This design was run with a modified .lib file in place of the original IHP SG13G2 PDK's. Gate delays, capacitances and power were changed (see the excerpt below), so these are not the results of the original IHP SG13G2. The PDK's .lef, .gds and wire RC files are unchanged.

### src/rtl/cpu_ctrl_pkg.sv
// Shared encodings for the multi-cycle control sequencer:
// opcodes, state codes, ALU codes and instruction classes.
package cpu_ctrl_pkg;

   localparam logic [4:0] OP_LD   = 5'b00000;
   localparam logic [4:0] OP_LDI  = 5'b00001;
   localparam logic [4:0] OP_ST   = 5'b00010;
   localparam logic [4:0] OP_ADD  = 5'b00011;
   localparam logic [4:0] OP_SUB  = 5'b00100;
   localparam logic [4:0] OP_AND  = 5'b00101;
   localparam logic [4:0] OP_OR   = 5'b00110;
   localparam logic [4:0] OP_SHR  = 5'b00111;
   localparam logic [4:0] OP_SHRA = 5'b01000;
   localparam logic [4:0] OP_SHL  = 5'b01001;
   localparam logic [4:0] OP_ROR  = 5'b01010;
   localparam logic [4:0] OP_ROL  = 5'b01011;
   localparam logic [4:0] OP_ADDI = 5'b01100;
   localparam logic [4:0] OP_ANDI = 5'b01101;
   localparam logic [4:0] OP_ORI  = 5'b01110;
   localparam logic [4:0] OP_MUL  = 5'b01111;
   localparam logic [4:0] OP_DIV  = 5'b10000;
   localparam logic [4:0] OP_NEG  = 5'b10001;
   localparam logic [4:0] OP_NOT  = 5'b10010;
   localparam logic [4:0] OP_BR   = 5'b10011;
   localparam logic [4:0] OP_JR   = 5'b10100;
   localparam logic [4:0] OP_JAL  = 5'b10101;
   localparam logic [4:0] OP_IN   = 5'b10110;
   localparam logic [4:0] OP_OUT  = 5'b10111;
   localparam logic [4:0] OP_MFHI = 5'b11000;
   localparam logic [4:0] OP_MFLO = 5'b11001;
   localparam logic [4:0] OP_NOP  = 5'b11010;
   localparam logic [4:0] OP_HALT = 5'b11011;

   localparam logic [4:0] ALU_NONE = 5'b00000;
   localparam logic [4:0] ALU_ADD  = OP_ADD;
   localparam logic [4:0] ALU_AND  = OP_AND;
   localparam logic [4:0] ALU_OR   = OP_OR;

   localparam logic [3:0] S_RST  = 4'd0;
   localparam logic [3:0] S_T0   = 4'd1;
   localparam logic [3:0] S_T1   = 4'd2;
   localparam logic [3:0] S_T2   = 4'd3;
   localparam logic [3:0] S_T3   = 4'd4;
   localparam logic [3:0] S_T4   = 4'd5;
   localparam logic [3:0] S_T5   = 4'd6;
   localparam logic [3:0] S_T6   = 4'd7;
   localparam logic [3:0] S_T7   = 4'd8;
   localparam logic [3:0] S_HALT = 4'd9;

   typedef enum logic [3:0] {
      CL_RALU, CL_UNARY, CL_IALU, CL_MULDIV,
      CL_LDI, CL_LD, CL_ST, CL_BR,
      CL_JR, CL_JAL, CL_IN, CL_OUT,
      CL_MFHI, CL_MFLO, CL_NOP, CL_HALT
   } op_class_e;

   function automatic logic [4:0] ialu_code(
      input logic [4:0] op
   );
      logic [4:0] c;
      c = ALU_ADD;
      if (op == OP_ANDI) c = ALU_AND;
      if (op == OP_ORI)  c = ALU_OR;
      return c;
   endfunction

endpackage

### src/rtl/ctrl_opclass_decode.sv
// Maps a 5-bit opcode to its instruction class and the state
// holding that class's final step. Unknown opcodes act as nop.
module ctrl_opclass_decode
   import cpu_ctrl_pkg::*;
(
   input  logic [4:0] opcode,
   output op_class_e  op_class,
   output logic [3:0] last_state
);

   always_comb begin
      op_class = CL_NOP;
      unique case (1'b1)
         (opcode inside {[OP_ADD:OP_ROL]}):
            op_class = CL_RALU;
         (opcode inside {OP_NEG, OP_NOT}):
            op_class = CL_UNARY;
         (opcode inside {[OP_ADDI:OP_ORI]}):
            op_class = CL_IALU;
         (opcode inside {OP_MUL, OP_DIV}):
            op_class = CL_MULDIV;
         (opcode == OP_LDI):  op_class = CL_LDI;
         (opcode == OP_LD):   op_class = CL_LD;
         (opcode == OP_ST):   op_class = CL_ST;
         (opcode == OP_BR):   op_class = CL_BR;
         (opcode == OP_JR):   op_class = CL_JR;
         (opcode == OP_JAL):  op_class = CL_JAL;
         (opcode == OP_IN):   op_class = CL_IN;
         (opcode == OP_OUT):  op_class = CL_OUT;
         (opcode == OP_MFHI): op_class = CL_MFHI;
         (opcode == OP_MFLO): op_class = CL_MFLO;
         (opcode == OP_HALT): op_class = CL_HALT;
         default:             op_class = CL_NOP;
      endcase
   end

   always_comb begin
      last_state = S_T2;
      case (op_class)
         CL_RALU, CL_IALU, CL_LDI: last_state = S_T5;
         CL_UNARY, CL_JAL:         last_state = S_T4;
         CL_MULDIV, CL_BR:         last_state = S_T6;
         CL_LD, CL_ST:             last_state = S_T7;
         CL_JR, CL_IN, CL_OUT,
         CL_MFHI, CL_MFLO:         last_state = S_T3;
         default:                  last_state = S_T2;
      endcase
   end

endmodule

### src/rtl/control_unit.sv
// Multi-cycle control sequencer: fetch T0-T2, execute T3-T7.
// Define CTRL_MEM_WAIT_EN to stall memory states on mem_done.
module control_unit
   import cpu_ctrl_pkg::*;
(
   input  logic       clock,
   input  logic       reset_n,
   input  logic       stop,
   input  logic [4:0] opcode,
   input  logic       con_ff,
   input  logic       mem_done,
   output logic       Gra,
   output logic       Grb,
   output logic       Grc,
   output logic       Rin,
   output logic       Rout,
   output logic       BAout,
   output logic       PCout,
   output logic       PCin,
   output logic       IncPC,
   output logic       IRin,
   output logic       MARin,
   output logic       MDRin,
   output logic       MDRout,
   output logic       Yin,
   output logic       Zin,
   output logic       Zhighout,
   output logic       Zlowout,
   output logic       HIin,
   output logic       HIout,
   output logic       LOin,
   output logic       LOout,
   output logic       Cout,
   output logic       CONin,
   output logic       InPortout,
   output logic       OutPortin,
   output logic       Read,
   output logic       Write,
   output logic [4:0] alu_op,
   output logic       run
);

   logic [3:0] st;
   logic [3:0] st_nx;
   logic [3:0] last_st;
   op_class_e  cls;
   logic       mem_st;
   logic       hold;

   ctrl_opclass_decode u_dec (
      .opcode     (opcode),
      .op_class   (cls),
      .last_state (last_st)
   );

   assign mem_st = (st == S_T1) ||
                   (((st == S_T6) || (st == S_T7)) &&
                    ((cls == CL_LD) || (cls == CL_ST)));

`ifdef CTRL_MEM_WAIT_EN
   assign hold = mem_st && !mem_done;
`else
   logic unused_mem;
   assign unused_mem = mem_done ^ mem_st;
   assign hold = 1'b0;
`endif

   // nop/halt finish in T2, so the opcode is already consulted there
   always_comb begin
      st_nx = st;
      if (st == S_RST)
         st_nx = S_T0;
      else if (st >= S_HALT)
         st_nx = (st == S_HALT) ? S_HALT : S_RST;
      else if (hold)
         st_nx = st;
      else if (st == last_st)
         st_nx = ((cls == CL_HALT) || stop) ? S_HALT : S_T0;
      else
         st_nx = st + 4'd1;
   end

   always_ff @(posedge clock or negedge reset_n) begin
      if (!reset_n)
         st <= S_RST;
      else
         st <= st_nx;
   end

   assign run = (st != S_HALT);

   always_comb begin
      Gra = 1'b0; Grb = 1'b0; Grc = 1'b0;
      Rin = 1'b0; Rout = 1'b0; BAout = 1'b0;
      PCout = 1'b0; PCin = 1'b0; IncPC = 1'b0;
      IRin = 1'b0; MARin = 1'b0; MDRin = 1'b0;
      MDRout = 1'b0; Yin = 1'b0; Zin = 1'b0;
      Zhighout = 1'b0; Zlowout = 1'b0;
      HIin = 1'b0; HIout = 1'b0;
      LOin = 1'b0; LOout = 1'b0;
      Cout = 1'b0; CONin = 1'b0;
      InPortout = 1'b0; OutPortin = 1'b0;
      Read = 1'b0; Write = 1'b0;
      alu_op = ALU_NONE;
      case (st)
         S_T0: begin
            PCout = 1'b1; MARin = 1'b1;
            IncPC = 1'b1; Zin = 1'b1;
         end
         S_T1: begin
            Zlowout = 1'b1; PCin = 1'b1;
            Read = 1'b1; MDRin = 1'b1;
         end
         S_T2: begin
            MDRout = 1'b1; IRin = 1'b1;
         end
         S_T3: begin
            case (cls)
               CL_RALU, CL_IALU: begin
                  Grb = 1'b1; Rout = 1'b1; Yin = 1'b1;
               end
               CL_UNARY: begin
                  Grb = 1'b1; Rout = 1'b1; Zin = 1'b1;
                  alu_op = opcode;
               end
               CL_MULDIV: begin
                  Gra = 1'b1; Rout = 1'b1; Yin = 1'b1;
               end
               CL_LDI, CL_LD, CL_ST: begin
                  Grb = 1'b1; BAout = 1'b1; Yin = 1'b1;
               end
               CL_BR: begin
                  Gra = 1'b1; Rout = 1'b1; CONin = 1'b1;
               end
               CL_JR: begin
                  Gra = 1'b1; Rout = 1'b1; PCin = 1'b1;
               end
               CL_JAL: begin
                  PCout = 1'b1; Grb = 1'b1; Rin = 1'b1;
               end
               CL_IN: begin
                  InPortout = 1'b1; Gra = 1'b1; Rin = 1'b1;
               end
               CL_OUT: begin
                  Gra = 1'b1; Rout = 1'b1; OutPortin = 1'b1;
               end
               CL_MFHI: begin
                  HIout = 1'b1; Gra = 1'b1; Rin = 1'b1;
               end
               CL_MFLO: begin
                  LOout = 1'b1; Gra = 1'b1; Rin = 1'b1;
               end
               default: ;
            endcase
         end
         S_T4: begin
            case (cls)
               CL_RALU: begin
                  Grc = 1'b1; Rout = 1'b1; Zin = 1'b1;
                  alu_op = opcode;
               end
               CL_UNARY: begin
                  Zlowout = 1'b1; Gra = 1'b1; Rin = 1'b1;
               end
               CL_IALU: begin
                  Cout = 1'b1; Zin = 1'b1;
                  alu_op = ialu_code(opcode);
               end
               CL_MULDIV: begin
                  Grb = 1'b1; Rout = 1'b1; Zin = 1'b1;
                  alu_op = opcode;
               end
               CL_LDI, CL_LD, CL_ST: begin
                  Cout = 1'b1; Zin = 1'b1;
                  alu_op = ALU_ADD;
               end
               CL_BR: begin
                  PCout = 1'b1; Yin = 1'b1;
               end
               CL_JAL: begin
                  Gra = 1'b1; Rout = 1'b1; PCin = 1'b1;
               end
               default: ;
            endcase
         end
         S_T5: begin
            case (cls)
               CL_RALU, CL_IALU, CL_LDI: begin
                  Zlowout = 1'b1; Gra = 1'b1; Rin = 1'b1;
               end
               CL_MULDIV: begin
                  Zlowout = 1'b1; LOin = 1'b1;
               end
               CL_LD, CL_ST: begin
                  Zlowout = 1'b1; MARin = 1'b1;
               end
               CL_BR: begin
                  Cout = 1'b1; Zin = 1'b1;
                  alu_op = ALU_ADD;
               end
               default: ;
            endcase
         end
         S_T6: begin
            case (cls)
               CL_MULDIV: begin
                  Zhighout = 1'b1; HIin = 1'b1;
               end
               CL_LD: begin
                  Read = 1'b1; MDRin = 1'b1;
               end
               CL_ST: begin
                  Gra = 1'b1; Rout = 1'b1; MDRin = 1'b1;
               end
               CL_BR: begin
                  Zlowout = 1'b1; PCin = con_ff;
               end
               default: ;
            endcase
         end
         S_T7: begin
            case (cls)
               CL_LD: begin
                  MDRout = 1'b1; Gra = 1'b1; Rin = 1'b1;
               end
               CL_ST: Write = 1'b1;
               default: ;
            endcase
         end
         default: ;
      endcase
   end

endmodule
### config.mk
export PLATFORM = ihp-sg13g2
export DESIGN_NAME = control_unit
export DESIGN_NICKNAME = d
export VERILOG_FILES = /design/src/rtl/cpu_ctrl_pkg.sv /design/src/rtl/ctrl_opclass_decode.sv /design/src/rtl/control_unit.sv
export SDC_FILE = /design/constraint.sdc
export NUM_CORES = 1
export LEC_CHECK = 0
export BUFFER_PORTS_ARGS = -buffer_cell sg13g2_buf_2
export CORE_AREA = 17 17 80 83
export DETAILED_ROUTE_END_ITERATION = 6
export DIE_AREA = 0 0 97 100
export LIB_FILES = /design/modified/sg13g2_stdcell_typ_1p20V_25C.lib
export PLACE_DENSITY = 0.89
export SLEW_MARGIN = 20
export SYNTH_ARGS = -nofsm -noshare
export SYNTH_HDL_FRONTEND = slang
export SYNTH_SLANG_ARGS = --single-unit
### constraint.sdc
create_clock -name clock -period 3.55 [get_ports clock]
set_input_delay 0.71 -clock clock [delete_from_list [all_inputs] [get_ports clock]]
set_output_delay 0.71 -clock clock [all_outputs]
set_load 0.03 [all_outputs]
### ihp-sg13g2_excerpts/config.mk
# From ihp-sg13g2/config.mk (excerpt)
# A value set with ?= is a default, which the design's own settings replace.
export DONT_USE_CELLS += \
sg13g2_lgcp_1 \
sg13g2_sighold \
sg13g2_slgcp_1 \
sg13g2_dfrbp_2
export IO_PLACER_V ?= Metal2
export IO_PLACER_H ?= Metal3
export MIN_ROUTING_LAYER    ?= Metal2
export MAX_ROUTING_LAYER    ?= Metal5
### ihp-sg13g2_excerpts/tech.lef
# From ihp-sg13g2/lef/sg13g2_tech.lef (excerpt)
LAYER Metal1
  TYPE ROUTING ;
  DIRECTION HORIZONTAL ;
  PITCH 0.42 ;
  WIDTH 0.16 ;
END Metal1
LAYER Metal2
  TYPE ROUTING ;
  DIRECTION VERTICAL ;
  PITCH 0.48 ;
  WIDTH 0.20 ;
END Metal2
LAYER Metal3
  TYPE ROUTING ;
  DIRECTION HORIZONTAL ;
  PITCH 0.42 ;
  WIDTH 0.20 ;
END Metal3
LAYER Metal4
  TYPE ROUTING ;
  DIRECTION VERTICAL ;
  PITCH 0.48 ;
  WIDTH 0.20 ;
END Metal4
LAYER Metal5
  TYPE ROUTING ;
  DIRECTION HORIZONTAL ;
  PITCH 0.42 ;
  WIDTH 0.20 ;
END Metal5
# From ihp-sg13g2/lef/sg13g2_stdcell.lef (excerpt)
SITE CoreSite
  CLASS CORE ;
  SIZE 0.48 BY 3.78 ;
END CoreSite
### ihp-sg13g2_excerpts/setRC.tcl
# From ihp-sg13g2/setRC.tcl (excerpt)
# kohm/um and pF/um, for estimates until the routed wires are extracted.
set_layer_rc -layer Metal2 -resistance 2.53519E-03 -capacitance 1.69121E-04
set_layer_rc -layer Metal3 -resistance 1.54329E-03 -capacitance 1.82832E-04
set_layer_rc -layer Metal4 -resistance 6.31424E-04 -capacitance 1.66454E-04
set_layer_rc -layer Metal5 -resistance 6.84051E-04 -capacitance 8.57431E-05
set_wire_rc -signal -resistance 2.07259E-03 -capacitance 1.73072E-04
set_wire_rc -clock -resistance 2.48603E-03 -capacitance 1.44812E-04
### ihp-sg13g2_excerpts/modified/cells.lib
/* modified .lib: these are not the original PDK's values */
/* An excerpt, not the whole library; the values are the modified ones that the flow read. It holds,
   for a selection of cell families, the type with the most total area after synthesis (run 1). Some
   cells of the worst setup path after layout (run 1) are included. Some of that path's arcs have
   their delay table, with only the index points near the path's slews and loads. Of an arc's
   conditions, only those that set its delay on the path are kept. The other tables are samples, cut
   to their first index points. Everything else is left out. */
/* /design/modified/sg13g2_stdcell_typ_1p20V_25C.lib (modified) */
library (sg13g2_stdcell_typ_1p20V_25C) {
  delay_model : table_lookup;
  capacitive_load_unit (1,pf);
  leakage_power_unit : "1pW";
  time_unit : "1ns";
  voltage_unit : "1V";
  nom_voltage : 1.2;
  power_lut_template (POWER_7x7ds1) {
    variable_1 : input_transition_time;
    variable_2 : total_output_net_capacitance;
  }
  lu_table_template (TIMING_DELAY_7x7ds1) {
    variable_1 : input_net_transition;
    variable_2 : total_output_net_capacitance;
  }
  power_lut_template (passive_POWER_7x1ds1) {
    variable_1 : input_transition_time;
  }
  cell (sg13g2_a21o_1) {
    area : 12.7008;
    pin (X) {
      direction : "output";
      function : "((A1*A2)+B1)";
      timing () {
        related_pin : "B1";
        timing_sense : positive_unate;
        timing_type : combinational;
        when : "(A1 * !A2)";
        cell_rise (TIMING_DELAY_7x7ds1) {
          index_1 ("0.0966, 0.174");
          index_2 ("0.001, 0.0234");
          values ( \
            "0.109555, 0.195044", \
            "0.136332, 0.224761" \
          );
        }
      }
    }
    pin (A1) {
      direction : "input";
      capacitance : 0.00260888;
      rise_capacitance : 0.00260158;
      fall_capacitance : 0.00261618;
    }
    pin (A2) {
      direction : "input";
      capacitance : 0.00269505;
      rise_capacitance : 0.00273733;
      fall_capacitance : 0.00265275;
    }
    pin (B1) {
      direction : "input";
      capacitance : 0.00252636;
      rise_capacitance : 0.00258812;
      fall_capacitance : 0.00246462;
    }
  }
  cell (sg13g2_a21oi_1) {
    area : 9.072;
    cell_leakage_power : 228.954;
    pin (Y) {
      direction : "output";
      function : "!((A1*A2)+B1)";
    }
    pin (A1) {
      direction : "input";
      capacitance : 0.00289336;
      rise_capacitance : 0.00286648;
      fall_capacitance : 0.00292024;
    }
    pin (A2) {
      direction : "input";
      capacitance : 0.00292751;
      rise_capacitance : 0.00297199;
      fall_capacitance : 0.00288303;
    }
    pin (B1) {
      direction : "input";
      capacitance : 0.00276316;
      rise_capacitance : 0.00283085;
      fall_capacitance : 0.00269548;
    }
  }
  cell (sg13g2_and2_1) {
    area : 9.072;
    cell_leakage_power : 152.747;
    pin (X) {
      direction : "output";
      function : "(A*B)";
      timing () {
        related_pin : "A";
        timing_sense : positive_unate;
        timing_type : combinational;
        cell_rise (TIMING_DELAY_7x7ds1) {
          index_1 ("0.0186, 0.0966");
          index_2 ("0.001, 0.0234");
          values ( \
            "0.078231, 0.159397", \
            "0.116215, 0.198529" \
          );
        }
      }
    }
    pin (A) {
      direction : "input";
      capacitance : 0.00289852;
      rise_capacitance : 0.00290058;
      fall_capacitance : 0.00289644;
    }
    pin (B) {
      direction : "input";
      capacitance : 0.00289118;
      rise_capacitance : 0.00295203;
      fall_capacitance : 0.00283032;
    }
  }
  cell (sg13g2_buf_1) {
    area : 7.2576;
    cell_leakage_power : 228.356;
    pin (X) {
      direction : "output";
      function : "A";
    }
    pin (A) {
      direction : "input";
      capacitance : 0.00219549;
      rise_capacitance : 0.00222395;
      fall_capacitance : 0.00216703;
    }
  }
  cell (sg13g2_buf_2) {
    area : 9.072;
    pin (X) {
      direction : "output";
      function : "A";
      timing () {
        related_pin : "A";
        timing_sense : positive_unate;
        timing_type : combinational;
        cell_rise (TIMING_DELAY_7x7ds1) {
          index_1 ("0.0966, 0.174, 0.3294");
          index_2 ("0.001, 0.0468");
          values ( \
            "0.116886, 0.205904", \
            "0.147166, 0.238036", \
            "0.19099, 0.287146" \
          );
        }
      }
    }
    pin (A) {
      direction : "input";
      capacitance : 0.00254068;
      rise_capacitance : 0.00258311;
      fall_capacitance : 0.00249825;
    }
  }
  cell (sg13g2_dfrbpq_1) {
    area : 48.9888;
    cell_leakage_power : 673.881;
    pin (Q) {
      direction : "output";
      function : "IQ";
      timing () {
        related_pin : "CLK";
        timing_sense : non_unate;
        timing_type : rising_edge;
        cell_rise (TIMING_DELAY_7x7ds1) {
          index_1 ("0.0186, 0.0966");
          index_2 ("0.0234, 0.039");
          values ( \
            "0.363352, 0.43439", \
            "0.425911, 0.49714" \
          );
        }
      }
    }
    pin (CLK) {
      direction : "input";
      capacitance : 0.00288047;
      rise_capacitance : 0.00308812;
      fall_capacitance : 0.0026382;
      internal_power () {
        rise_power (passive_POWER_7x1ds1) {
          index_1 ("0.0186, 0.0966");
          values ( \
            "0.0102735, 0.00991427" \
          );
        }
      }
    }
    pin (D) {
      direction : "input";
      capacitance : 0.0014764;
      rise_capacitance : 0.00146591;
      fall_capacitance : 0.00148691;
    }
    pin (RESET_B) {
      direction : "input";
      capacitance : 0.00529013;
      rise_capacitance : 0.00530045;
      fall_capacitance : 0.00528152;
    }
    ff (IQ,IQN) {
      clear : "RESET_B'";
      clocked_on : "CLK";
      next_state : "D";
    }
  }
  cell (sg13g2_inv_1) {
    area : 5.4432;
    cell_leakage_power : 121.596;
    pin (Y) {
      direction : "output";
      function : "!(A)";
      timing () {
        related_pin : "A";
        timing_sense : negative_unate;
        timing_type : combinational;
        cell_rise (TIMING_DELAY_7x7ds1) {
          index_1 ("0.0186, 0.0966, 0.174");
          index_2 ("0.001, 0.0234, 0.039");
          values ( \
            "0.0306414, 0.126496, 0.190924", \
            "0.0593518, 0.189795, 0.25679", \
            "0.0736944, 0.239935, 0.314743" \
          );
        }
      }
    }
    pin (A) {
      direction : "input";
      capacitance : 0.00309685;
      rise_capacitance : 0.00315274;
      fall_capacitance : 0.00304097;
    }
  }
  cell (sg13g2_mux2_1) {
    area : 18.144;
    cell_leakage_power : 524.702;
    pin (X) {
      direction : "output";
      function : "(!S*A0)+(S*A1)";
      timing () {
        related_pin : "A0";
        timing_sense : positive_unate;
        timing_type : combinational;
        cell_rise (TIMING_DELAY_7x7ds1) {
          index_1 ("0.0186, 0.0966");
          index_2 ("0.001, 0.0234");
          values ( \
            "0.122087, 0.231219", \
            "0.176967, 0.286613" \
          );
        }
      }
    }
    pin (A0) {
      direction : "input";
      capacitance : 0.00375374;
      rise_capacitance : 0.00381106;
      fall_capacitance : 0.00369641;
    }
    pin (A1) {
      direction : "input";
      capacitance : 0.00389422;
      rise_capacitance : 0.00395132;
      fall_capacitance : 0.00383713;
    }
    pin (S) {
      direction : "input";
      capacitance : 0.00681792;
      rise_capacitance : 0.0068804;
      fall_capacitance : 0.00675544;
    }
  }
  cell (sg13g2_nand2_1) {
    area : 7.2576;
    cell_leakage_power : 141.367;
    pin (Y) {
      direction : "output";
      function : "!(A*B)";
    }
    pin (A) {
      direction : "input";
      capacitance : 0.00392486;
      rise_capacitance : 0.00398159;
      fall_capacitance : 0.00386814;
    }
    pin (B) {
      direction : "input";
      capacitance : 0.00405024;
      rise_capacitance : 0.0042106;
      fall_capacitance : 0.00388987;
    }
  }
  cell (sg13g2_nand2b_1) {
    area : 9.072;
    pin (Y) {
      direction : "output";
      function : "!(!A_N*B)";
      timing () {
        related_pin : "B";
        timing_sense : negative_unate;
        timing_type : combinational;
        cell_fall (TIMING_DELAY_7x7ds1) {
          index_1 ("0.0966, 0.174, 0.3294, 0.6408");
          index_2 ("0.0234, 0.039");
          values ( \
            "0.267066, 0.370227", \
            "0.316141, 0.424443", \
            "0.397134, 0.518707", \
            "0.52352, 0.673177" \
          );
        }
      }
    }
    pin (A_N) {
      direction : "input";
      capacitance : 0.00304936;
      rise_capacitance : 0.00309006;
      fall_capacitance : 0.00300867;
    }
    pin (B) {
      direction : "input";
      capacitance : 0.0041145;
      rise_capacitance : 0.00427545;
      fall_capacitance : 0.00395357;
    }
  }
  cell (sg13g2_nor2_1) {
    area : 7.2576;
    cell_leakage_power : 189.895;
    pin (Y) {
      direction : "output";
      function : "!(A+B)";
      timing () {
        related_pin : "B";
        timing_sense : negative_unate;
        timing_type : combinational;
        cell_rise (TIMING_DELAY_7x7ds1) {
          index_1 ("0.174, 0.3294");
          index_2 ("0.001, 0.0234");
          values ( \
            "0.0819821, 0.274281", \
            "0.101542, 0.342045" \
          );
        }
      }
      internal_power () {
        related_pin : "B";
        rise_power (POWER_7x7ds1) {
          index_1 ("0.0186, 0.0966, 0.174");
          index_2 ("0.001, 0.0234");
          values ( \
            "0.00227585, 0.00270153", \
            "0.00219086, 0.00244346", \
            "0.00234786, 0.00242092" \
          );
        }
      }
    }
    pin (A) {
      direction : "input";
      capacitance : 0.00337515;
      rise_capacitance : 0.00334352;
      fall_capacitance : 0.00340679;
    }
    pin (B) {
      direction : "input";
      capacitance : 0.00324016;
      rise_capacitance : 0.00332197;
      fall_capacitance : 0.00315833;
    }
  }
  cell (sg13g2_o21ai_1) {
    area : 9.072;
    cell_leakage_power : 245.682;
    pin (Y) {
      direction : "output";
      function : "!((A1+A2)*B1)";
      timing () {
        related_pin : "A2";
        timing_sense : negative_unate;
        timing_type : combinational;
        cell_rise (TIMING_DELAY_7x7ds1) {
          index_1 ("0.0186, 0.0966, 0.174");
          index_2 ("0.001, 0.0234, 0.039");
          values ( \
            "0.0888954, 0.328873, 0.492079", \
            "0.133604, 0.383028, 0.546768", \
            "0.164984, 0.435928, 0.600335" \
          );
        }
      }
      internal_power () {
        related_pin : "B1";
        rise_power (POWER_7x7ds1) {
          index_1 ("0.0186, 0.0966, 0.174");
          index_2 ("0.001, 0.0234");
          values ( \
            "0.00101842, 0.00132726", \
            "0.000926194, 0.00118532", \
            "0.00101536, 0.00109833" \
          );
        }
      }
    }
    pin (A1) {
      direction : "input";
      capacitance : 0.00404586;
      rise_capacitance : 0.00415702;
      fall_capacitance : 0.0039347;
    }
    pin (A2) {
      direction : "input";
      capacitance : 0.00400872;
      rise_capacitance : 0.00423305;
      fall_capacitance : 0.00378439;
    }
    pin (B1) {
      direction : "input";
      capacitance : 0.00385156;
      rise_capacitance : 0.00395954;
      fall_capacitance : 0.00374357;
    }
  }
  cell (sg13g2_or2_1) {
    area : 9.072;
    cell_leakage_power : 272.301;
    pin (X) {
      direction : "output";
      function : "(A+B)";
      timing () {
        related_pin : "A";
        timing_sense : positive_unate;
        timing_type : combinational;
        cell_rise (TIMING_DELAY_7x7ds1) {
          index_1 ("0.0186, 0.0966, 0.174");
          index_2 ("0.001, 0.0234");
          values ( \
            "0.064258, 0.139469", \
            "0.106625, 0.182432", \
            "0.133947, 0.210745" \
          );
        }
      }
    }
    pin (A) {
      direction : "input";
      capacitance : 0.00288844;
      rise_capacitance : 0.00287738;
      fall_capacitance : 0.00289948;
    }
    pin (B) {
      direction : "input";
      capacitance : 0.00268763;
      rise_capacitance : 0.00274828;
      fall_capacitance : 0.00262697;
    }
  }
  cell (sg13g2_xnor2_1) {
    area : 14.5152;
    cell_leakage_power : 436.278;
    pin (Y) {
      direction : "output";
      function : "!(A^B)";
      timing () {
        related_pin : "A";
        timing_sense : non_unate;
        timing_type : combinational;
        cell_rise (TIMING_DELAY_7x7ds1) {
          index_1 ("0.0186, 0.0966, 0.174");
          index_2 ("0.001, 0.0234");
          values ( \
            "0.0620116, 0.212513", \
            "0.0934091, 0.249185", \
            "0.112914, 0.280858" \
          );
        }
      }
    }
    pin (A) {
      direction : "input";
      capacitance : 0.00668993;
      rise_capacitance : 0.00672943;
      fall_capacitance : 0.00665043;
    }
    pin (B) {
      direction : "input";
      capacitance : 0.00605509;
      rise_capacitance : 0.00608044;
      fall_capacitance : 0.00602974;
    }
  }
}
The following results are with the modified .lib, not the original.
==> The excerpt's cells in the synthesized netlist (run 1) <==
{ "synth_cell_usage": {"columns": ["cell_type", "count", "area_um2"], "rows": [
  ["nor2_1", 37, 268.5],
  ["o21ai_1", 28, 254.0],
  ["dfrbpq_1", 4, 196.0],
  ["nand2_1", 21, 152.4],
  ["a21oi_1", 15, 136.1],
  ["nand2b_1", 14, 127.0],
  ["buf_1", 9, 65.3],
  ["and2_1", 6, 54.4],
  ["or2_1", 6, 54.4],
  ["a21o_1", 4, 50.8],
  ["buf_2", 5, 45.4],
  ["inv_1", 8, 43.5],
  ["mux2_1", 1, 18.1],
  ["xnor2_1", 1, 14.5],
  ["types not in the excerpt (16)", 63, 698.2],
  ["total", 222, 2178.8]
]} }

==> Slew, load and delay along the final worst setup path (run 1) <==
Loads are pin plus wire capacitance. Wire resistance can move a delay away from a plain table lookup.
{ "layout_launch": {"path_kind": "reg-to-output", "launch_clk_at_ns": 0.1856} }
{ "layout_path_arcs": {"columns": ["cell_type", "pins", "edges", "input_wire_delay_ns", "input_transition_ns", "load_cap_pF", "arc_delay_ns", "t_out_ns"], "rows": [
  ["dfrbpq_1", "CLK->Q", "rise->rise", 0.0000, 0.0510, 0.0364, 0.4484, 0.6340],
  ["buf_1", "A->X", "rise->rise", 0.0002, 0.2502, 0.0365, 0.2781, 0.9123],
  ["nand2b_1", "B->Y", "rise->fall", 0.0008, 0.1936, 0.0242, 0.3319, 1.2450],
  ["nand2b_1", "A_N->Y", "fall->fall", 0.0002, 0.2582, 0.0230, 0.3585, 1.6036],
  ["nor2_1", "B->Y", "fall->rise", 0.0004, 0.2516, 0.0077, 0.1563, 1.7603],
  ["a21o_1", "B1->X", "rise->rise", 0.0000, 0.1318, 0.0042, 0.1343, 1.8946],
  ["a21oi_1", "A2->Y", "rise->fall", 0.0000, 0.0468, 0.0045, 0.0873, 1.9820],
  ["o21ai_1", "A2->Y", "fall->rise", 0.0000, 0.0924, 0.0060, 0.1866, 2.1686],
  ["buf_2", "A->X", "rise->rise", 0.0001, 0.1978, 0.0318, 0.2153, 2.3839]
]} }
{ "layout_capture": {"arrival_time_ns": 2.3843, "required_ns": 2.8400, "path_slack_ns": 0.4557} }

The following results are with the modified .lib, not the original.
==> results of run 1 <==
[power by group through the flow]
| stage | Sequential, uW | Clock, uW | Combinational (uW) |
|---|---|---|---|
| final | 108 | 25.1 | 323 |
| after global routing | 110 | 26.8 | 355 |
| after CTS | 107 | 23.9 | 320 |
| after detailed placement | 108 | 0 | 318 |
| after global placement | 108 | 0 | 309 |
| after floorplan | 91.4 | 0 | 247 |
[cells by family after synthesis]
group                     after synthesis  synth area share (%)
buffers and inverters                  27                 11.24
and+or+nand+nor                       130                 51.38
xor gates and xnor gates                2                 1.332
AOI/OAI and AO/OA                      58                 26.22
DFF                                     4                 8.994
muxes                                   1                0.8328
[how the worst max path moves through the flow]
stage	to	slack, ps	cells past startpoint
2_1_floorplan	Zin	660	6
3_3_place_gp	alu_op[0]	550	9
3_5_place_dp	alu_op[1]	530	9
4_1_cts	Zlowout	520	8
5_1_grt	Zlowout	280	8
6_report	Zlowout	460	8
[through the flow]
stage               util (%)  setup slack [ps]  std cells
floorplan                  -             659.4        222
global placement       65.72             545.8        262
detailed placement     65.72             534.8        262
CTS                    66.44             517.4        265
global route           66.44             278.3        265
finish                 66.44             455.7        265
[cell usage after synthesis]
master and instances:
nor2_1 37, o21ai_1 28, nand2_1 21, nor3_1 17, a21oi_1 15, nand2b_1 14
nand3_1 10, buf_1 9, a22oi_1 8, inv_1 8, and2_1 6, or2_1 6
buf_2 5, nor2b_1 5, a21o_1 4, dfrbpq_1 4, a221oi_1 3, buf_4 3
nand4_1 3, and3_1 2, buf_8 2, nand3b_1 2, nor2_2 2, or3_1 2
mux2_1 1, nand2b_2 1, nor2b_2 1, or4_1 1, xnor2_1 1, xor2_1 1
[cell type report]
class | instances | area share [%]
multi-input cells | 191 | 69.32
repair buffers | 59 | 20.04
flip-flops and latches | 4 | 7.815
inverters | 8 | 1.737
clock buffers | 3 | 1.085
[metal layers]
layer / GRT usage, % / vias to the layer above
Metal1: - / 847
Metal4: 0.6393 / 2
Metal2: 23.92 / 772
Metal3: 12.99 / 96
Metal5: 0 / -
[layout by cell type (no fill, tap or decap), drive strengths merged]
| cell type | count |
|---|---|
| a221oi | 3 |
| or4 | 1 |
| nand3 | 10 |
| o21ai | 28 |
| a22oi | 8 |
| inv | 8 |
| a21oi | 15 |
| nand2 | 21 |
| or3 | 2 |
| dfrbpq | 4 |
| nand3b | 2 |
| buf | 62 |
| nand4 | 3 |
| and2 | 6 |
| nor3 | 17 |
| nor2b | 6 |
| or2 | 6 |
| mux2 | 1 |
| a21o | 4 |
| nor2 | 39 |
| xnor2 | 1 |
| xor2 | 1 |
| nand2b | 15 |
| and3 | 2 |
==> results by group, run 1 <==
Run status
  – Status: finished clean

Drt
  – DR DRC count: 0
  – ANT nets after route: 0
  – Routed wl Metal4: 483 um
  – Per-cell routed wire length: 22.85 um
  – DR top layer: Metal5
  – Metal3 WL: 2640 um
  – Via count: 1717
  – Drt initial violations: 134
  – Metal2 wire length: 2903 um
  – Vias per std cell: 6.479
  – 1st-pass router iterations: 4
  – WL final: 6054 um

Worst setup path
  – Max incr delay on CP: 450 ps
  – Cell mode on critical path: nand2b_1
  – Critical path startpoint: st[0]
  – Slowest CP cell: dfrbpq_1
  – CP delay by family, top: simple AND/OR/NAND/NOR gates
  – Worst reg2reg startpoint: st[2]
  – Reg-to-reg endpoint: st[1]
  – Crit path DAT: 2380 ps
  – Worst-path fanout max: 8
  – WP data required: 2840 ps
  – Critical path class: reg -> out
  – Crit path cell chain: buf_1 -> nand2b_1 -> nand2b_1 -> nor2_1 -> a21o_1 -> a21oi_1 -> o21ai_1 -> buf_2
  – Reg2reg setup slack: 1660 ps
  – R2R depth: 7
  – Crit path launch type: flop
  – CP bufs+invs: 2
  – Kind of end point of the critical path: output port

Floorplan
  – Rows: 16
  – Die Ht: 100 um
  – # IOs: 43
  – Tapcells inserted: 0
  – Placeable Area: 0.003774 sq mm
  – Initial Util: 57.74%
  – Die W: 97 um
  – Full die area: 0.009700 sq mm

Yosys
  – Top cell type's share of synthesized area: 12.32%
  – Post-synthesis cell area: 0.002179 sq mm
  – Cell taking the most area after synthesis: nor2_1
  – Syn Inst Count: 222
  – Post-synth net total: 232
  – Yosys warning count: 1
  – Synth area leaders: nor2_1, o21ai_1, dfrbpq_1
  – Seq/Total Area, Yosys: 8.994%
  – Post-synth cell types: 30
  – Yosys reg bits: 4
  – Syn avg cell area: 9.816 sq um

GRT
  – Vias in the first global route: 1647
  – Initial antenna violation count: 0
  – GRT overflow: 0
  – Largest net degree at the start of global routing: 9
  – Gr usage total: 8.948%
  – Global-route wire length before repair: 9878 um

CTS
  – TritonCTS clock tree: done
  – H-tree levels: 1
  – Cts repair resizes: 0
  – Hold-fix buffers, CTS: 0
  – Clock tree buffer depth: 2
  – Clock Tree Root: buf_2
  – Post-CTS Setup Inserts: 0
  – TritonCTS buffer count: 3
  – CTS Sinks: 4
  – Clock latency on the worst-skew pair: 190 ps
  – CTS clk-pin slew, worst paths: 50 ps

Placed design
  – Global placer's final weighted congestion: 0.4882
  – Port-buffer cells: 41
  – Placed Instance Area: 0.002480 sq mm
  – Post-DP HPWL: 4917 um

Timing
  – Tcrit/Tclk final: 87.16%
  – Final hold viol count: 0
  – Final min period: 3094 ps
  – Worst slew margin: 82.77%
  – Setup TNS: 0 ps
  – Tightest Pin Transition: 432.1 ps
  – Max Slew Vio Count: 0
  – Final setup viols: 0
  – Final Skew: 8.032 ps
  – WHS: 591.1 ps
  – Max-fanout violation count: 0
  – Fmax achieved: 0.3232 GHz
  – RSZ-0062 raised after global routing: false

Pwr
  – Cell-internal power: 177.1 uW
  – Cell area power density: 181.6 mW/mm^2
  – Seq pwr share: 23.6%
  – Worst vdd ir: 1010 uV
  – Sw frac: 61.08%
  – Psw: 278.1 uW
  – Combinational fraction of design power: 70.9%
  – Leak: 0.1659 uW
  – Clock power share: 5.5%
  – Pwr Total: 455.4 uW

Cells and area
  – Final Cell Area: 0.002508 sq mm
  – N_diodes: 0
  – Fillers: 232
  – Multi-input gate area: 0.001738 sq mm
  – Largest regs: st (4)
  – Share of layout cells above drive strength 1: 18.11%
  – Storage element area: 196.0 sq um
  – Top reg by flops: st
  – Area grow syn2layout: 15.07%
  – Layout Nets: 277
  – Max reg flops: 4

Hold path
  – HP Class: reg -> reg
  – Hold Startpoint: st[3]
  – Hold Path Sink: st[0]
  – Hold Path Stages: 1

Flow run
  – Max_cap viols: 0
Note: power is estimated with default switching activity, not from simulation.
==> inputs of run 2 (changes only) <==
--- a/config.mk
+++ b/config.mk
@@ -11,7 +11,9 @@
 export DIE_AREA = 0 0 97 100
 export LIB_FILES = /design/modified/sg13g2_stdcell_typ_1p20V_25C.lib
 export PLACE_DENSITY = 0.89
+export REMOVE_ABC_BUFFERS = 1
 export SLEW_MARGIN = 20
 export SYNTH_ARGS = -nofsm -noshare
 export SYNTH_HDL_FRONTEND = slang
 export SYNTH_SLANG_ARGS = --single-unit
+export TNS_END_PERCENT = 100
==> constraint.sdc (replaced) <==
create_clock -name clock -period 3.55 [get_ports clock]
set_input_delay 0.1775 -clock clock [delete_from_list [all_inputs] [get_ports clock]]
set_output_delay 0.1775 -clock clock [all_outputs]
set_load 0.03 [all_outputs]
The following results are with the modified .lib, not the original.
==> results by group, run 2 (same netlist as run 1, synthesis figures left out) <==
Timing
  – Tcrit/Tclk final: 71.20%
  – Max-fanout violation count: 0
  – Max Slew Vio Count: 0
  – Final hold viol count: 0
  – Worst slew margin: 81.43%
  – Fmax achieved: 0.3956 GHz
  – Final setup viols: 0
  – Setup TNS: 0 ps
  – WHS: 302.8 ps
  – Final min period: 2528 ps
  – RSZ-0062 raised after global routing: false
  – Final Skew: 5.112 ps
  – Tightest Pin Transition: 465.7 ps

Floorplan
  – Die W: 97 um
  – Placeable Area: 0.003774 sq mm
  – Tapcells inserted: 0
  – Rows: 16
  – Initial Util: 57.74%
  – # IOs: 43
  – Full die area: 0.009700 sq mm
  – Die Ht: 100 um

Worst setup path
  – Worst-path fanout max: 6
  – Max incr delay on CP: 490 ps
  – Reg2reg setup slack: 1650 ps
  – Crit path DAT: 2350 ps
  – CP delay by family, top: simple AND/OR/NAND/NOR gates
  – Slowest CP cell: nor3_1
  – CP bufs+invs: 1
  – Crit path launch type: flop
  – R2R depth: 6
  – Cell mode on critical path: o21ai_1
  – Reg-to-reg endpoint: st[1]
  – Worst reg2reg startpoint: st[1]
  – Critical path startpoint: st[2]
  – WP data required: 3370 ps
  – Kind of end point of the critical path: output port
  – Crit path cell chain: nand2b_1 -> nor3_1 -> nand2_1 -> nor2_1 -> o21ai_1 -> o21ai_1 -> buf_2
  – Critical path class: reg -> out

CTS
  – Cts repair resizes: 0
  – Hold-fix buffers, CTS: 0
  – Clock Tree Root: buf_2
  – Clock latency on the worst-skew pair: 170 ps
  – H-tree levels: 1
  – Post-CTS Setup Inserts: 0
  – TritonCTS clock tree: done
  – Clock tree buffer depth: 2
  – TritonCTS buffer count: 3
  – CTS clk-pin slew, worst paths: 40 ps
  – CTS Sinks: 4

Flow run
  – Max_cap viols: 0

Cells and area
  – Layout Nets: 276
  – Most frequent cells in the layout: buf_2, nor2_1, o21ai_1
  – N_diodes: 0
  – Share of layout cells above drive strength 1: 18.18%
  – Fillers: 227
  – Commonest non-fill, non-tap cell in the layout: buf_2
  – Largest regs: st (4)
  – Top reg by flops: st
  – Area grow syn2layout: 14.74%
  – Max reg flops: 4

GRT
  – Gr usage total: 8.647%
  – Global-route wire length before repair: 9633 um
  – Initial antenna violation count: 0
  – GRT overflow: 0
  – Vias in the first global route: 1630
  – Largest net degree at the start of global routing: 9

Pwr
  – Cell area power density: 180.5 mW/mm^2
  – Sw frac: 60.80%
  – Combinational fraction of design power: 72.6%
  – Cell-internal power: 176.8 uW
  – Pwr Total: 451.4 uW
  – Psw: 274.4 uW
  – Seq pwr share: 22.4%
  – Worst vdd ir: 1719 uV
  – Clock power share: 4.9%
  – Leak: 0.1716 uW

Drt
  – ANT nets after route: 0
  – Via count: 1734
  – 1st-pass router iterations: 4
  – Metal2 wire length: 2853 um
  – DR DRC count: 0
  – Per-cell routed wire length: 22.41 um
  – WL final: 5917 um
  – Vias per std cell: 6.568
  – Routed wl Metal4: 394 um
  – Metal3 WL: 2647 um
  – Drt initial violations: 190

Placed design
  – Post-DP HPWL: 4807 um
  – Port-buffer cells: 41
  – Global placer's final weighted congestion: 0.5163

Run status
  – Status: finished clean

Hold path
  – HP Class: in -> async
[run 2: cell count changes in the layout (fill, tap and decap cells not counted), sizes merged]
cell / previous run / this run
buf: 62 / 61
[run 2: metal layers]
layer	track usage (%)	part of all wire, %
Metal3	13.33	45
Metal5	0	0.37
Metal4	0.1598	6.7
Metal2	22.48	48
[run 2: worst reg2reg max path: cells and delay by family (launching register included)]
kind | cells | stage delay [ps]
multiplexers | 1 | 260
flip-flops | 1 | 410
buffers and inverters | 1 | 300
AO/OA/AOI/OAI | 4 | 710
[run 2: area by class of cell]
type / instances / area [sq um] / area share, %
Inverter: 8 / 43.55 / 1.742
Multi-Input combinational cell: 191 / 1738 / 69.52
Clock buffer: 3 / 27.22 / 1.089
Timing Repair Buffer: 58 / 495.3 / 19.81
Sequential cell: 4 / 196.0 / 7.837
[run 2: power by group through the flow]
stage / logic, uW / clock network, uW / registers [uW]
finish: 328 / 22.2 / 101
global route: 360 / 25.1 / 104
floorplan: 210 / 0 / 112
detailed placement: 322 / 0 / 101
CTS: 325 / 22.8 / 100
global placement: 316 / 0 / 101
[run 2: worst max path at each step]
stage	endpoint	slack, ps	depth (start not counted)
finish	Yin	1020	7
global route	Yin	880	7
CTS	Yin	1080	7
detailed placement	Yin	1320	7
global placement	alu_op[0]	1410	7
floorplan	Zin	1240	5
[run 2: through the flow]
stage                     setup slack (ps)  util (%)  std cells  cell area [sq um]
after floorplan                       1240         -        203               1978
after global placement                1412     65.53        261               2473
after detailed placement              1321     65.53        261               2473
after CTS                             1084     66.25        264               2500
after global routing                 879.3     66.25        264               2500
final                                 1022     66.25        264               2500
==> inputs of run 3 (changes only) <==
--- a/config.mk
+++ b/config.mk
@@ -5,10 +5,11 @@
 export SDC_FILE = /design/constraint.sdc
 export NUM_CORES = 1
 export LEC_CHECK = 0
+export ABC_AREA = 1
 export BUFFER_PORTS_ARGS = -buffer_cell sg13g2_buf_2
-export CORE_AREA = 17 17 80 83
+export CORE_MARGIN = 17
+export CORE_UTILIZATION = 56
 export DETAILED_ROUTE_END_ITERATION = 6
-export DIE_AREA = 0 0 97 100
 export LIB_FILES = /design/modified/sg13g2_stdcell_typ_1p20V_25C.lib
 export PLACE_DENSITY = 0.89
 export REMOVE_ABC_BUFFERS = 1
==> constraint.sdc (replaced) <==
create_clock -name clock -period 2.55 [get_ports clock]
set_input_delay 0.1275 -clock clock [delete_from_list [all_inputs] [get_ports clock]]
set_output_delay 0.1275 -clock clock [all_outputs]
set_load 0.03 [all_outputs]
The following results are with the modified .lib, not the original.
==> results by group, run 3 <==
Floorplan
  – Die Ht: 98.68 um
  – Full die area: 0.009737 sq mm
  – Rows: 16
  – Placeable Area: 0.003890 sq mm
  – Die W: 98.68 um
  – # IOs: 43
  – Initial Util: 60.21%
  – Tapcells inserted: 0

CTS
  – Clock latency on the worst-skew pair: 180 ps
  – Hold-fix buffers, CTS: 0
  – H-tree levels: 1
  – TritonCTS buffer count: 3
  – CTS Sinks: 4
  – Clock tree buffer depth: 2
  – TritonCTS clock tree: done
  – Clock Tree Root: buf_2
  – Cts repair resizes: 0
  – CTS clk-pin slew, worst paths: 40 ps
  – Post-CTS Setup Inserts: 0

Drt
  – Per-cell routed wire length: 19.56 um
  – Via count: 1620
  – WL final: 5672 um
  – Drt initial violations: 127
  – 1st-pass router iterations: 4
  – DR DRC count: 0
  – ANT nets after route: 0
  – Vias per std cell: 5.586

Worst setup path
  – Crit path DAT: 2160 ps
  – Worst reg2reg startpoint: st[0]
  – Cell mode on critical path: inv_1
  – Max incr delay on CP: 430 ps
  – Reg2reg setup slack: 720 ps
  – Critical path class: reg -> out
  – Reg-to-reg endpoint: st[3]
  – Crit path launch type: flop
  – WP data required: 2420 ps
  – CP bufs+invs: 5
  – Worst-path fanout max: 7
  – R2R depth: 9
  – Kind of end point of the critical path: output port
  – Slowest CP cell: dfrbpq_1
  – CP delay by family, top: simple AND/OR/NAND/NOR gates
  – Crit path cell chain: nor2_1 -> inv_1 -> nor3_1 -> inv_1 -> nor2_1 -> nor2_1 -> inv_1 -> nor4_1 -> inv_1 -> buf_2

Cells and area
  – Max reg flops: 4
  – Commonest non-fill, non-tap cell in the layout: nor2_1
  – Fin util: 69.03%
  – Fillers: 241
  – Most frequent cells in the layout: nor2_1, inv_1, buf_2
  – Layout Nets: 302
  – Top reg by flops: st
  – N_diodes: 0
  – Area grow syn2layout: 14.64%
  – Largest regs: st (4)
  – Share of layout cells above drive strength 1: 34.83%

Yosys
  – Post-synth cell types: 25
  – Top cells by count, synth: nor2_1, inv_1, a21oi_1
  – Post-synthesis cell area: 0.002342 sq mm
  – Syn Inst Count: 246
  – Yosys warning count: 1
  – Most frequent cell after synthesis: nor2_1
  – Seq/Total Area, Yosys: 8.366%
  – Synth area leaders: nor2_1, inv_1, dfrbpq_1
  – Prevailing post-synth register cell: dfrbpq_1
  – Top cell type's share of synthesized area: 17.35%
  – Cell taking the most area after synthesis: nor2_1
  – Yosys reg bits: 4
  – Syn avg cell area: 9.522 sq um

GRT
  – Initial antenna violation count: 0
  – Global-route wire length before repair: 9460 um
  – Gr usage total: 8.609%
  – Vias in the first global route: 1639
  – GRT overflow: 0
  – Largest net degree at the start of global routing: 9

Timing
  – Tightest Pin Transition: 408.0 ps
  – Tcrit/Tclk final: 89.60%
  – Setup TNS: 0 ps
  – Final setup viols: 0
  – Worst slew margin: 83.73%
  – Fmax achieved: 0.4377 GHz
  – Final Skew: 1.428 ps
  – WHS: 249.5 ps
  – Slack of the critical path: 265.2 ps
  – RSZ-0062 raised after global routing: false
  – Final hold viol count: 0
  – Final min period: 2285 ps
  – Max-fanout violation count: 0
  – Max Slew Vio Count: 0

Run status
  – Status: finished clean

Placed design
  – DP Worst Slack: 196.3 ps
  – Post-DP HPWL: 4781 um
  – Global placer's final weighted congestion: 0.5400
  – Port-buffer cells: 41

Pwr
  – Worst vdd ir: 3668 uV
  – Leak: 0.1637 uW
  – Cell area power density: 222.5 mW/mm^2
  – Pwr Total: 597.6 uW

Hold path
  – HP Class: in -> async

Flow run
  – Max_cap viols: 0
-- run 3: cells by family (layout without fill, tap and decap cells) --
family                    Yosys count  after routing  synth area share, %
and+or+nand+nor                   147            147                59.41
buffers and inverters              68            112                20.37
DFF                                 4              4                8.366
xor gates and xnor gates            3              3                1.859
AOI/OAI and AO/OA                  24             24                9.992
-- run 3: power by group --
group	total, uW	internal [uW]	switching (uW)
Clock	30.3	14.6	15.6
Sequential	141	117	24.1
Combinational	426	126	299
Total	598	258	339
-- run 3: metrics by stage --
stage | instances | area, sq um
global placement | 287 | 2658
finish | 290 | 2685
detailed placement | 287 | 2658
CTS | 290 | 2685
global route | 290 | 2685
floorplan | 240 | 2243
-- run 3: final cells by class --
cell class / instances / area, sq um / share of cell area [%]
Multi-Input combinational cell: 174 / 1669 / 62.16
Timing Repair Buffer: 47 / 415.5 / 15.47
Inverter: 62 / 377.4 / 14.05
Sequential cell: 4 / 196.0 / 7.297
Clock buffer: 3 / 27.22 / 1.014
-- run 3: worst max-delay path by stage --
stage	from	to	slack, ps	depth (start not counted)
2_1_floorplan	st[2]	alu_op[2]	120	8
3_3_place_gp	opcode[4]	st[3]	230	16
3_5_place_dp	opcode[4]	st[3]	200	16
4_1_cts	st[3]	Rout	280	10
5_1_grt	st[2]	Rout	20	11
6_report	st[3]	Rout	270	10
-- run 3: metal layers --
metal	global-route usage, %	routed length [um]	up-vias
Metal1	-	-	847
Metal2	19.68	2636	717
Metal3	14.98	2754	54
Metal4	0.3067	248	2
Metal5	0	33	-
